### config.mk
export PLATFORM = asap7
export DESIGN_NAME = cache_mem_arbiter
export DESIGN_NICKNAME = d
export VERILOG_FILES = /design/src/rtl/cache_mem_pkg.sv /design/src/rtl/cache_mem_arb_pick.sv /design/src/rtl/cache_mem_arbiter.sv
export SDC_FILE = /design/constraint.sdc
export NUM_CORES = 1
export LEC_CHECK = 0
export BUFFER_PORTS_ARGS = -buffer_cell BUFx2_ASAP7_75t_R
export CORE_MARGIN = 1
export CORE_UTILIZATION = 40
export CORNER = BC
export CTS_CLUSTER_SIZE = 24
export DETAILED_ROUTE_END_ITERATION = 16
export PLACE_DENSITY = 0.67
export SETUP_SLACK_MARGIN = 30.0
export SYNTH_ARGS = -nofsm -noshare
export SYNTH_HDL_FRONTEND = slang
export SYNTH_SLANG_ARGS = --single-unit
### constraint.sdc
# times in ps, capacitances in fF
create_clock -name clk -period 240 [get_ports clk]
set_clock_uncertainty 20 [all_clocks]
set_input_delay 12 -clock clk [delete_from_list [all_inputs] [get_ports clk]]
set_output_delay 12 -clock clk [all_outputs]
set_load 1 [all_outputs]
### src/rtl/cache_mem_pkg.sv
// Shared constants for the I/D cache memory-port arbiter.
package cache_mem_pkg;

    localparam int ADDR_W_DEF = 28;
    localparam int DATA_W_DEF = 128;

    // Arbiter FSM encoding
    localparam logic [1:0] ST_IDLE    = 2'd0;
    localparam logic [1:0] ST_BUSY    = 2'd1;
    localparam logic [1:0] ST_RELEASE = 2'd2;

    // Requester identifiers
    localparam logic REQ_I = 1'b0;
    localparam logic REQ_D = 1'b1;

endpackage

### src/rtl/cache_mem_arb_pick.sv
// Combinational winner selection between the I and D cache requesters.
module cache_mem_arb_pick
    import cache_mem_pkg::*;
#(
    parameter int FIXED_PRIO = 0
) (
    input  logic req_i,
    input  logic req_d,
    input  logic last_grant,
    output logic grant_valid,
    output logic grant_id
);

    // A lone requester always wins; a tie goes to D (fixed) or the side not served last (round-robin)
    always_comb begin
        grant_valid = req_i | req_d;
        grant_id    = REQ_I;
        if (req_i && req_d) begin
            grant_id = (FIXED_PRIO != 0) ? REQ_D : ~last_grant;
        end else if (req_d) begin
            grant_id = REQ_D;
        end
    end

endmodule

### src/rtl/cache_mem_arbiter.sv
// Shares one memory port between the instruction and data caches.
//
// state   | meaning
// IDLE    | no transaction; arbitrate among current requests
// BUSY    | command registered on mem_*; waiting for mem_ready
// RELEASE | winner's ready pulse is high; requests ignored for this cycle
module cache_mem_arbiter
    import cache_mem_pkg::*;
#(
    parameter int ADDR_W     = ADDR_W_DEF,
    parameter int DATA_W     = DATA_W_DEF,
    parameter int FIXED_PRIO = 0
) (
    input  logic              clk,
    input  logic              proc_reset_n,
    input  logic              i_mem_read,
    input  logic              i_mem_write,
    input  logic [ADDR_W-1:0] i_mem_addr,
    input  logic [DATA_W-1:0] i_mem_wdata,
    output logic [DATA_W-1:0] i_mem_rdata,
    output logic              i_mem_ready,
    input  logic              d_mem_read,
    input  logic              d_mem_write,
    input  logic [ADDR_W-1:0] d_mem_addr,
    input  logic [DATA_W-1:0] d_mem_wdata,
    output logic [DATA_W-1:0] d_mem_rdata,
    output logic              d_mem_ready,
    output logic              mem_read,
    output logic              mem_write,
    output logic [ADDR_W-1:0] mem_addr,
    output logic [DATA_W-1:0] mem_wdata,
    input  logic [DATA_W-1:0] mem_rdata,
    input  logic              mem_ready
);

    logic [1:0] state;
    logic       last_grant;
    logic       owner;
    logic       grant_valid;
    logic       grant_id;

    cache_mem_arb_pick #(.FIXED_PRIO(FIXED_PRIO)) u_pick (
        .req_i       (i_mem_read | i_mem_write),
        .req_d       (d_mem_read | d_mem_write),
        .last_grant  (last_grant),
        .grant_valid (grant_valid),
        .grant_id    (grant_id)
    );

    // Arbitration FSM plus the registered memory command and per-side return path
    always_ff @(posedge clk or negedge proc_reset_n) begin
        if (!proc_reset_n) begin
            state       <= ST_IDLE;
            last_grant  <= REQ_D;
            owner       <= REQ_I;
            mem_read    <= 1'b0;
            mem_write   <= 1'b0;
            mem_addr    <= '0;
            mem_wdata   <= '0;
            i_mem_rdata <= '0;
            i_mem_ready <= 1'b0;
            d_mem_rdata <= '0;
            d_mem_ready <= 1'b0;
        end else begin
            case (state)
                ST_IDLE: begin
                    if (grant_valid) begin
                        owner      <= grant_id;
                        last_grant <= grant_id;
                        state      <= ST_BUSY;
                        // write wins when a side asserts both read and write
                        if (grant_id == REQ_D) begin
                            mem_write <= d_mem_write;
                            mem_read  <= d_mem_read & ~d_mem_write;
                            mem_addr  <= d_mem_addr;
                            mem_wdata <= d_mem_wdata;
                        end else begin
                            mem_write <= i_mem_write;
                            mem_read  <= i_mem_read & ~i_mem_write;
                            mem_addr  <= i_mem_addr;
                            mem_wdata <= i_mem_wdata;
                        end
                    end
                end
                ST_BUSY: begin
                    if (mem_ready) begin
                        mem_read  <= 1'b0;
                        mem_write <= 1'b0;
                        state     <= ST_RELEASE;
                        if (owner == REQ_D) begin
                            d_mem_rdata <= mem_rdata;
                            d_mem_ready <= 1'b1;
                        end else begin
                            i_mem_rdata <= mem_rdata;
                            i_mem_ready <= 1'b1;
                        end
                    end
                end
                ST_RELEASE: begin
                    i_mem_ready <= 1'b0;
                    d_mem_ready <= 1'b0;
                    state       <= ST_IDLE;
                end
                default: begin
                    state <= ST_IDLE;
                end
            endcase
        end
    end

endmodule

==> impl.org, run 1 <==
** Outcome
- Run status :: complete, but fails checks
- Violations in the final reports :: hold timing

** Place
- The count of buffers added on input and output ports is approximately 860.
- Final weighted congestion of routability-driven global placement :: between 0.6 and 0.7
- Placed standard-cell area :: roughly 380 sq um
- HPWL after detailed placement :: 7420 um

** Critical path
- The critical path is of the register to register type.
- Data arrives at the worst endpoint at 267 ps.
- In this run the worst path has a maximum fanout of 27.
- The cell that appears most often on the critical path is BUFx6f_ASAP7_75t_R.
- Cells traversed along the worst timing path :: BUFx6f > OR4x2 > BUFx6f > BUFx10 > NAND2x1 > OA21x2
- In this design, the stage delay of the slowest critical-path cell is between 40 and 50 ps.
- The worst setup path is launched from a register.
- Worst Path Required :: between 200 and 300 ps
- STA classifies the critical path endpoint as a register.
- For this design, the slowest cell found on the critical path is DFFASRHQNx1_ASAP7_75t_R.

** Synth
- In the synthesized netlist, the number of instances is a little under 2000.
- Among all flip-flop cells after synthesis, the most frequent one is DFFASRHQNx1_ASAP7_75t_R.
- Yosys warnings :: 1
- Post-synthesis instance area :: 294 sq um
- Synthesized area divided by synthesized cell count :: between 0.1 and 0.15 sq um
- The synthesized netlist contains 23 unique library cells.
- Counting flops and latches in the post-synthesis netlist gives 420.
- After synthesis, the share of flip-flops with an asynchronous set or reset is between 90% and 100%.
- The share of the Yosys chip area taken by registers is a little over half.

** Global routing
- The number of global-route vias before repair is around 26000.
- Entering global routing, the biggest net connects 89 pins.
- The first global-routing pass estimated about 15000 um of wire.
- Summed over all layers, the global routing overflow is 0.
- Combined global-route utilization of all metal layers :: 14.1%

** Die
- After floorplanning, the core was divided into 100 placement rows.
- Chip Height :: 29.1 um
- Die width :: around 29 um
- During I/O placement, the number of pins put on the boundary was 863.
- The die covers between 800 and 900 sq um.
- The floorplan step defined a core boundary enclosing between 700 and 800 sq um.
- For this configuration, the core starts out at a cell density of between 40% and 50%.

** Timing
- At the pin with the least slew margin, the transition time is about 220 ps.
- Worst hold slack :: -33.9 ps
- Setup repair after global routing could not meet its margin everywhere.
- The final count of pins violating max slew was 0.
- For the final routed database, the setup TNS stands at 0 ps.
- Minimum clock period :: between 200 and 250 ps
- Setup violations remaining at the end of the flow were counted as 0.
- Max Fclk :: around 4400 MHz
- Headroom to the max-slew limit came out at between 30% and 40%.
- Final period util :: between 90 and 100%
- The number of hold-slack violations in the final timing report is approximately 160.

** Layout
- In the final design database the tool counted between 5000 and 6000 nets.
- Ant. Diodes :: 0
- Summed area of non-filler cells in the final layout :: approximately 500 sq um
- Most common cell after layout, fill and taps aside :: BUFx2_ASAP7_75t_R
- Fraction of final layout cells with drive strength greater than 1 :: 65.4%
- Most used cells in the layout excluding fill and tap cells :: 2418 x BUFx2_ASAP7_75t_R, 422 x INVx1_ASAP7_75t_R, 420 x DFFASRHQNx1_ASAP7_75t_R, 420 x TIEHIx1_ASAP7_75t_R, 257 x OA21x2_ASAP7_75t_R
- The area growth from synthesis to layout is 73.0%.

** Clock tree
- CTS H-Tree Depth :: 1
- Clk Latency, worst-skew pair :: around 73 ps
- In this run the clock root is driven by a BUFx8_ASAP7_75t_R.
- Clock transition at the registers of the reported paths :: between 15 and 20 ps
- Clock tree synthesis found a total of 420 sinks.
- Total CTS buffers :: 24
- Counting along the longest clock path gives a buffer depth of 3.
- CTS tree :: done

** Pwr
- Cell Pwr Density :: around 32000 nW/um^2
- In this run the static leakage power is 272 nW.
- Maximum resistive drop on vdd :: ~0.017 V
- Total design power :: 16.3 mW

** Drt
- Wirelength, routed :: 12300 um
- In this run, the number of DRC markers left after iteration 0 of detailed routing was slightly below 700.
- First-pass iteration count of the detailed router :: 5
- Using the TritonRoute via totals, the vias-per-cell ratio works out to roughly 6.5.
- Wire length on M3 :: between 6000 and 7000 um
- The detailed router put a total of around 3300 um of wire on M2.
- Dividing the detail-routed wire length by the instance count gives 2.42 um.
- Remaining design rule violation count :: 0
- For this block, the via count after detailed routing is approximately 33000.
- In the detailed route, the total length drawn on M4 is roughly 2100 um.
- In this run the remaining antenna-violating nets after routing total 0.

** Min path
- Classification of the worst-slack hold path :: primary input to register

** Flow run
- Max-cap viol count :: 0
-- state kept, by name, summed over array words and instances (netlist names) --
name and count:
d_mem_rdata 128, i_mem_rdata 128, mem_wdata 128, mem_addr 28, state 2, d_mem_ready 1
i_mem_ready 1, last_grant 1, mem_read 1, mem_write 1, owner 1
-- where the power goes --
group	switching, mW	total [mW]	internal [mW]
logic	3.88	8.65	4.77
clock network	0.979	2.09	1.11
registers	0.846	5.56	4.71
-- through the flow --
step | instances | worst slack [ps] | util (%)
floorplan | 2395 | 41.8 | -
global placement | 3457 | 21.1 | 51.5
detailed placement | 3457 | 18.4 | 51.5
CTS | 4213 | 28.9 | 60.2
global route | 5093 | 11.0 | 69.7
finish | 5093 | 13.4 | 69.7
-- what timing repair did --
item | 4_1_cts | 5_1_grt
gates cloned | 1 | 14
endpoints found under the hold margin | 838 | 294
setup buffers | 8 | 16
pin swaps | 2 | 8
hold buffers | 704 | 850
setup endpoints to repair | 339 | 388
-- layer usage --
metal  share of wire, %  up-vias  track usage (%)
M7                 0.19        -            0.366
M6                 0.27        6            0.418
M5                  6.2       14             4.75
M4                   17      683             7.77
M3                   49     3723             27.7
M2                   27    17081             29.2
M1                    -    11419                -
-- cell families (layout without fill, tap and decap cells) --
family / count (synthesis) / after routing / share of synthesized area, %
compound gates: 580 / 580 / 21.7
buf+inv: 551 / 2998 / 11.6
flops: 420 / 420 / 54.1
simple gates: 424 / 424 / 12.6
other cells: 1 / 420 / 0.0149
-- critical path: cells and delay by family, from the launching register on --
family / cells / cell delay [ps]
buf+inv: 3 / 58
simple gates: 2 / 51
flops: 1 / 47
compound gates: 1 / 17
-- area by class of cell --
type	count	area [sq um]
Multi-Input combinational cell	1004	102
Tie cell	420	18.4
Tap cell	251	7.32
Timing Repair Buffer	2532	194
Inverter	423	18.5
Sequential cell	420	159
Fill cell	2732	221
Clock buffer	37	9.39
Clock inverter	6	0.802
-- final timing paths --
path	start	to	slack, ps	cells after the start
min	i_mem_wdata[74]	mem_wdata[74]$_DFFE_PN0P_	-34	5
max reg2reg	state[0]$_DFFE_PN0P_	d_mem_rdata[94]$_DFFE_PN0P_	13	6
min reg2reg	d_mem_ready$_DFFE_PN0P_	d_mem_ready$_DFFE_PN0P_	19	1
max	state[0]$_DFFE_PN0P_	d_mem_rdata[94]$_DFFE_PN0P_	13	6
min in group asynchronous	proc_reset_n	mem_wdata[2]$_DFFE_PN0P_	2	7
max in group asynchronous	proc_reset_n	d_mem_rdata[63]$_DFFE_PN0P_	57	8
-- synth_stat cells, types with 3 or more instances --
| cell | instances | share of area, % |
|---|---|---|
| OAI21x1_ASAP7_75t_R | 4 | 0.16 |
| AND2x2_ASAP7_75t_R | 157 | 4.7 |
| BUFx12f_ASAP7_75t_R | 23 | 2.1 |
| BUFx6f_ASAP7_75t_R | 17 | 0.84 |
| AO21x1_ASAP7_75t_R | 159 | 4.7 |
| AO32x1_ASAP7_75t_R | 3 | 0.12 |
| BUFx3_ASAP7_75t_R | 38 | 1.1 |
| INVx1_ASAP7_75t_R | 422 | 6.3 |
| BUFx2_ASAP7_75t_R | 48 | 1.2 |
| OA22x2_ASAP7_75t_R | 156 | 7.7 |
| NAND2x1_ASAP7_75t_R | 258 | 7.7 |
| DFFASRHQNx1_ASAP7_75t_R | 420 | 54 |
| OA21x2_ASAP7_75t_R | 257 | 8.9 |
Note: power is estimated with default switching activity, not from simulation.
==> run 2, diff against run 1 <==
--- a/config.mk
+++ b/config.mk
@@ -9,6 +9,7 @@
 export CORE_MARGIN = 1
 export CORE_UTILIZATION = 40
 export CORNER = BC
+export CTS_CLUSTER_DIAMETER = 10
 export CTS_CLUSTER_SIZE = 24
 export DETAILED_ROUTE_END_ITERATION = 16
 export PLACE_DENSITY = 0.67
==> constraint.sdc (replaced) <==
# times in ps, capacitances in fF
create_clock -name clk -period 285 [get_ports clk]
set_clock_uncertainty 20 [all_clocks]
set_input_delay 14.25 -clock clk [delete_from_list [all_inputs] [get_ports clk]]
set_output_delay 14.25 -clock clk [all_outputs]
set_load 1 [all_outputs]
==> run 2 against run 1 <==
  * The run still ends with hold timing unresolved
  * Final cell count fell by 1.2%
  * Sequential power down 16%
  * Critical path depth is 1 higher
  * Largest cell class unchanged
==> impl.org, run 2 (synthesis results as in run 1) <==
** Outcome
- The run finished, with violations left.
- Violations in the final reports :: hold timing

** Clock tree
- CTS built an H-tree with a depth of 1.
- Counting along the longest clock path gives a buffer depth of 3.
- Clock transition at the registers of the reported paths :: about 15 ps
- Counting the buffers created by CTS gives 26.
- Clk sinks :: 420
- Clock tree synthesis selected as its root buffer the cell BUFx8_ASAP7_75t_R.
- Clk Latency, worst-skew pair :: between 70 and 80 ps
- CTS tree :: done

** Drt
- Dividing the detail-routed wire length by the instance count gives 2.35 um.
- The routed design has roughly 12000 um of wire.
- The detailed router placed roughly 32000 vias in this run.
- After the first detailed-routing iteration, the DRC count stood at 700.
- Remaining design rule violation count :: 0
- In this run the remaining antenna-violating nets after routing total 0.
- First-pass iteration count of the detailed router :: 5
- Dividing the detail-routed via count by the number of cells gives around 6.4.

** Pwr
- For this design the ratio of total power to cell area is 27600 nW/um^2.
- Sw power :: ~4.8 mW
- Of the total power, the share spent switching nets is 35.1%.
- Leakage :: ~260 nW
- Maximum resistive drop on vdd :: approximately 0.017 V
- Sequential group share of total power :: 33.8%
- Combinational Power Share :: a little over half
- Per report_power, the clock group accounts for 13.3% of the total.
- Internal power comes to just under 9 mW.

** Layout
- In the final design database the tool counted about 5200 nets.
- In the final layout, the registers with the most flip-flops are d_mem_rdata: 128 flops, i_mem_rdata: 128 flops, mem_wdata: 128 flops.
- Cells fill around two thirds of the core in the end.
- Relative to the synthesized area, the layout overhead comes to 69.7%.
- 0 antenna diodes ended up in the layout.
- Most used cells in the layout excluding fill and tap cells :: 2401 x BUFx2_ASAP7_75t_R, 422 x INVx1_ASAP7_75t_R, 420 x DFFASRHQNx1_ASAP7_75t_R, 420 x TIEHIx1_ASAP7_75t_R, 258 x NAND2x1_ASAP7_75t_R
- The library cell used most frequently in the layout, excluding fill and tap cells, is BUFx2_ASAP7_75t_R.
- Fraction of final layout cells with drive strength greater than 1 :: approximately 65%

** Place
- OpenSTA, run right after detailed placement, puts the worst setup slack at 43.8 ps.
- At the end of routability-driven placement, the weighted congestion stood at roughly 0.6.
- HPWL after detailed placement :: ~7400 um
- Buffers placed on the I/O ports in this run total between 800 and 900.

** Flow run
- Max-cap violations in this run came to 0.

** Die
- The floorplan step defined a die boundary enclosing 848 sq um.
- After floorplanning, the core was divided into 100 placement rows.
- Die width :: roughly 29 um
- For this configuration, the core starts out at a cell density of approximately two fifths.
- Core outline area :: about 730 sq um
- between 800 and 900 I/O pins were placed.
- Chip Height :: roughly 29 um

** Timing
- The number of hold-slack violations in the final timing report is between 150 and 200.
- Across all setup checks in the final design, the least slack found is approximately 33 ps.
- Max Fclk :: roughly 4000 MHz
- Setup violations remaining at the end of the flow were counted as 0.
- Number of max-slew violations in the final report :: 0
- Worst hold slack :: -53.9 ps
- The worst path needs 252 ps of the cycle, external delays included.
- Setup TNS :: 0 ps
- Final period util :: between 80 and 90%
- The worst pin sits at a relative slew slack of 48.9%.
- At the pin with the least slew margin, the transition time is between 150 and 200 ps.
- Setup repair after global routing could not meet its margin everywhere.

** Global routing
- Global routing used about 14% of the available tracks across all layers.
- Entering global routing, the biggest net connects 73 pins.
- The number of global-route vias before repair is between 20000 and 30000.
- The first global-routing pass estimated 15100 um of wire.
- For this run the aggregate overflow at the end of global routing stands at 0.

** Critical path
- Critical path class :: register to register
- Data arrival time of the critical path :: about 290 ps
- The worst setup path is launched from a register.
- Worst setup EP type :: register
- Of all nets on the critical path, the largest fanout is 22.
- For the worst setup path, the data required time is ~320 ps.

** Min path
- The min-delay analysis places its worst path in the category primary input to register.
## run 2: critical path: stages, from the launching register on
cell and delay, ps:
DFFASRHQNx1_ASAP7_75t_R 56, INVx2_ASAP7_75t_R 12, OR4x2_ASAP7_75t_R 38, BUFx6f_ASAP7_75t_R 21, BUFx6f_ASAP7_75t_R 27, NAND2x1_ASAP7_75t_R 12, OA21x2_ASAP7_75t_R 16, BUFx2_ASAP7_75t_R 12
## run 2: final timing paths
path                                         start                           end  cells after the start  slack (ps)
max                           state[1]$_DFFE_PN0P_   d_mem_rdata[40]$_DFFE_PN0P_                      7          33
min                               i_mem_wdata[118]    mem_wdata[118]$_DFFE_PN0P_                      3         -54
max reg2reg                   state[1]$_DFFE_PN0P_   d_mem_rdata[40]$_DFFE_PN0P_                      7          33
min reg2reg                i_mem_ready$_DFFE_PN0P_       i_mem_ready$_DFFE_PN0P_                      1          19
max in group asynchronous             proc_reset_n  d_mem_rdata[106]$_DFFE_PN0P_                      8         107
min in group asynchronous             proc_reset_n   i_mem_rdata[48]$_DFFE_PN0P_                      7          15
## run 2: per-stage QoR
stage,cell area [sq um],cells,hold slack [ps],power (mW)
2_1_floorplan,313,2395,-31.5,8.97
3_3_place_gp,375,3442,5.23,10.7
3_5_place_dp,375,3442,6.63,10.8
4_1_cts,437,4186,-67.8,12.9
5_1_grt,500,5033,-56.7,14.1
6_report,500,5033,-53.9,13.8
## run 2: area by class of cell
cell class                      count  area, sq um
Fill cell                        2906          231
Timing Repair Buffer             2470          183
Sequential cell                   420          159
Multi-Input combinational cell   1004          101
Inverter                          423         18.5
Tie cell                          420         18.4
Clock buffer                       29         8.63
Tap cell                          251         7.32
Clock inverter                     16         3.19
## run 2: power groups by stage
stage | Sequential, mW | Combinational, mW | Clock (mW)
floorplan | 4.58 | 4.39 | 0
global placement | 4.67 | 6.03 | 0
detailed placement | 4.67 | 6.09 | 0
CTS | 4.62 | 6.48 | 1.83
global route | 4.71 | 7.54 | 1.89
finish | 4.67 | 7.30 | 1.83
## run 2: repair_timing
| action | in CTS | in global routing |
|---|---|---|
| endpoints found under the hold margin | 837 | 236 |
| hold buffers | 699 | 842 |
| endpoints found under the setup margin | 0 | 41 |
| setup buffers | 0 | 5 |
## run 2: metal layers
layer	routed length, um	GRT usage [%]	vias up
M1	-	-	11299
M2	3180	28.2	16704
M3	5770	26.8	3386
M4	2040	8.25	651
M5	771	5.70	24
M6	42	0.700	10
M7	22	0.359	-
==> run 3, diff against run 2 <==
--- a/config.mk
+++ b/config.mk
@@ -7,12 +7,12 @@
 export LEC_CHECK = 0
 export BUFFER_PORTS_ARGS = -buffer_cell BUFx2_ASAP7_75t_R
 export CORE_MARGIN = 1
-export CORE_UTILIZATION = 40
+export CORE_UTILIZATION = 39
 export CORNER = BC
 export CTS_CLUSTER_DIAMETER = 10
 export CTS_CLUSTER_SIZE = 24
 export DETAILED_ROUTE_END_ITERATION = 16
-export PLACE_DENSITY = 0.67
+export PLACE_DENSITY = 0.75
 export SETUP_SLACK_MARGIN = 30.0
 export SYNTH_ARGS = -nofsm -noshare
 export SYNTH_HDL_FRONTEND = slang
==> run 3 against run 2 <==
  * Highest routed layer unchanged
  * Final cell count down 0.32%
  * The run still ends with hold timing unresolved
  * Largest power group unchanged
  * Via count up 3.3%
  * Core utilization down 2.0 points
  * Global-route usage down 0.59 points
  * Wire length up 6.0%
==> impl.org, run 3 (synthesis results as in run 1) <==
** Outcome
- Run status :: complete, but fails checks
- The final reports fail on hold timing.

** Drt
- Routed WL per cell :: about 2.5 um
- Routed length on M4 :: 2280 um
- In the detailed route, the total length drawn on M3 is about 6100 um.
- For this block, wires on M2 add up to 3200 um.
- 1st-iter DRT viols :: around 640
- Wirelength, routed :: approximately 13000 um
- Once detail routing completed, the nets flagged for antenna violations numbered 0.
- The first detailed-routing pass ran for 5 iterations.
- Remaining design rule violation count :: 0
- Routed via count divided by cell count :: roughly 6.6
- Vias after detailed routing :: about 33000

** Layout
- NumNets Final :: approximately 5200
- Fraction of final layout cells with drive strength greater than 1 :: between 60 and 70%
- The largest registers in the layout are d_mem_rdata: 128 flops, i_mem_rdata: 128 flops, mem_wdata: 128 flops.
- Most used cells in the layout excluding fill and tap cells :: 2396 x BUFx2_ASAP7_75t_R, 422 x INVx1_ASAP7_75t_R, 420 x DFFASRHQNx1_ASAP7_75t_R, 420 x TIEHIx1_ASAP7_75t_R, 258 x NAND2x1_ASAP7_75t_R
- Leaving out fill and tap cells, the most frequent cell in the layout is BUFx2_ASAP7_75t_R.
- 0 antenna diodes ended up in the layout.
- Layout Utilization :: roughly 66%
- Relative to the synthesized area, the layout overhead comes to 68.7%.

** Critical path
- STA classifies the critical path endpoint as a register.
- Max FO, Critical Path :: 62
- STA puts the critical path data required time at between 300 and 400 ps.
- Worst r2r path cells :: 5
- The worst setup path is launched from a register.
- Critical path class :: register to register
- On the critical path, the stage with the largest delay is an instance of DFFASRHQNx1_ASAP7_75t_R.
- Worst reg2reg startpoint :: state[1]$_DFFE_PN0P_
- Delay of the slowest critical-path stage :: between 50 and 60 ps
- The worst register-to-register path ends at d_mem_rdata[42]$_DFFE_PN0P_.
- Cells traversed along the worst timing path :: INVx2 > OR4x2 > BUFx6f > NAND2x1 > OA21x2
- Data arrival time of the critical path :: 305 ps
- For flop-to-flop paths, the worst setup slack is between 15 and 20 ps.

** Timing
- Total setup violations reported at the end of the flow :: 0
- Relative max-transition margin :: 48.7%
- The final count of pins violating max slew came to 0.
- Derived from the worst setup path, the maximum achievable clock frequency is roughly 3700 MHz.
- For the pin with the worst max-slew slack, the measured transition is 164 ps.
- Final hold analysis gives a worst-case slack of -53.7 ps.
- Final period util :: between 90% and 100%
- Setup TNS :: 0 ps
- RSZ-0062 raised after global routing :: true
- Minimum clock period :: 269 ps
- The number of hold-slack violations in the final timing report was between 150 and 200.

** Pwr
- Cell Pwr Density :: about 28000 nW/um^2
- Internal power comes to roughly 8.9 mW.
- Sequential cells burn about a third of the power.
- Combinational cells account for roughly 53% of the total power.
- In this run the static leakage power is about 260 nW.
- Maximum resistive drop on vdd :: around 0.015 V
- Clock share of power :: a little over an eighth
- Total design power :: approximately 14 mW
- Switching part of the total power :: between 30% and 40%
- In this run the power spent charging and discharging nets is 4.95 mW.

** Min path
- Counting instances, the worst hold path has a depth of 3.
- The path with the worst hold slack has its endpoint at mem_wdata[36]$_DFFE_PN0P_.
- Classification of the worst-slack hold path :: primary input to register
- In this run the most critical hold path is launched from d_mem_wdata[36].

** Flow run
- The tool flagged a number of max-cap violations equal to 0.

** Clock tree
- After clock tree synthesis, the clock-pin slew on the worst setup and hold paths is roughly 20 ps.
- The tree built by TritonCTS fans out to 420 sinks.
- TritonCTS built the clock tree.
- Total CTS buffers :: 26
- In this run the number of H-tree levels came out at 1.
- Buffer depth of the longest clock path :: 3
- The root buffer cell chosen for the clock tree is BUFx8_ASAP7_75t_R.
- The later pin in the worst-skew pair is clocked with a latency of ~74 ps.

** Place
- HPWL after detailed placement :: 7060 um
- Quantity of I/O buffers inserted on ports :: 862
- The congestion estimate from routability-driven global placement came to ~0.62.

** Die
- Top-level I/O count :: between 800 and 900
- Row count :: about 100
- Core outline area :: 748 sq um
- Initial core utilization :: a little under 40%
- The die is roughly 29 um wide.
- In this run the vertical extent of the chip is 29.5 um.
- The die covers around 870 sq um.

** Global routing
- For this run the aggregate overflow at the end of global routing stands at 0.
- Maximum number of pins on one net before global-route repair :: between 70 and 80
- Global-route wire length before repair :: 14700 um
- Global routing used 13.4% of the available tracks across all layers.
- The number of global-route vias before repair came to 25424.
[run 3: layer usage]
metal	share of wire, %	track usage (%)	vias up
M5	7.0	4.94	16
M3	49	26.3	4188
M4	18	8.13	782
M6	0.19	0.404	6
M7	0.14	0.193	-
M2	25	26.9	16867
M1	-	-	11265
[run 3: area by class of cell]
type,count,area (sq um)
Multi-Input combinational cell,1004,101
Timing Repair Buffer,2454,181
Tap cell,253,7.38
Clock inverter,13,2.41
Inverter,423,18.5
Fill cell,2545,251
Tie cell,420,18.4
Sequential cell,420,159
Clock buffer,30,8.70
[run 3: worst max path at each step]
stage	slack [ps]	startpoint	cells past startpoint	end
floorplan	87	state[1]$_DFFE_PN0P_	7	d_mem_rdata[100]$_DFFE_PN0P_
global placement	50	state[1]$_DFFE_PN0P_	6	d_mem_rdata[44]$_DFFE_PN0P_
detailed placement	47	state[1]$_DFFE_PN0P_	6	d_mem_rdata[44]$_DFFE_PN0P_
CTS	36	state[1]$_DFFE_PN0P_	7	d_mem_rdata[31]$_DFFE_PN0P_
global route	23	state[0]$_DFFE_PN0P_	4	mem_wdata[91]$_DFFE_PN0P_
finish	16	state[1]$_DFFE_PN0P_	5	d_mem_rdata[42]$_DFFE_PN0P_
[run 3: stage by stage]
stage	worst slack (ps)	instances	hold WS, ps	instance area, sq um
4_1_cts	35.9	4177	-68.2	435
2_1_floorplan	86.8	2395	-31.5	313
3_3_place_gp	49.7	3437	4.53	373
6_report	16.3	5017	-53.7	497
3_5_place_dp	46.5	3437	4.33	373
5_1_grt	22.5	5017	-56.2	497
[run 3: repair_timing]
item / 4_1_cts / 5_1_grt
hold buffers: 697 / 838
setup buffers: 0 / 2
setup endpoints to repair: 0 / 23
hold endpoints to repair: 838 / 238
[run 3: power groups by stage]
| stage | Sequential (mW) | Clock, mW | Combinational [mW] |
|---|---|---|---|
| 6_report | 4.69 | 1.82 | 7.33 |
| 3_3_place_gp | 4.66 | 0 | 5.97 |
| 5_1_grt | 4.72 | 1.88 | 7.52 |
| 3_5_place_dp | 4.66 | 0 | 6.01 |
| 2_1_floorplan | 4.58 | 0 | 4.39 |
| 4_1_cts | 4.61 | 1.82 | 6.44 |
[run 3: critical path, delay by kind of cell (launching register included)]
| kind | cells | cell delay (ps) |
|---|---|---|
| AO/OA/AOI/OAI | 1 | 19 |
| buffers and inverters | 2 | 44 |
| flip-flops | 1 | 55 |
| AND/OR/NAND/NOR | 2 | 71 |
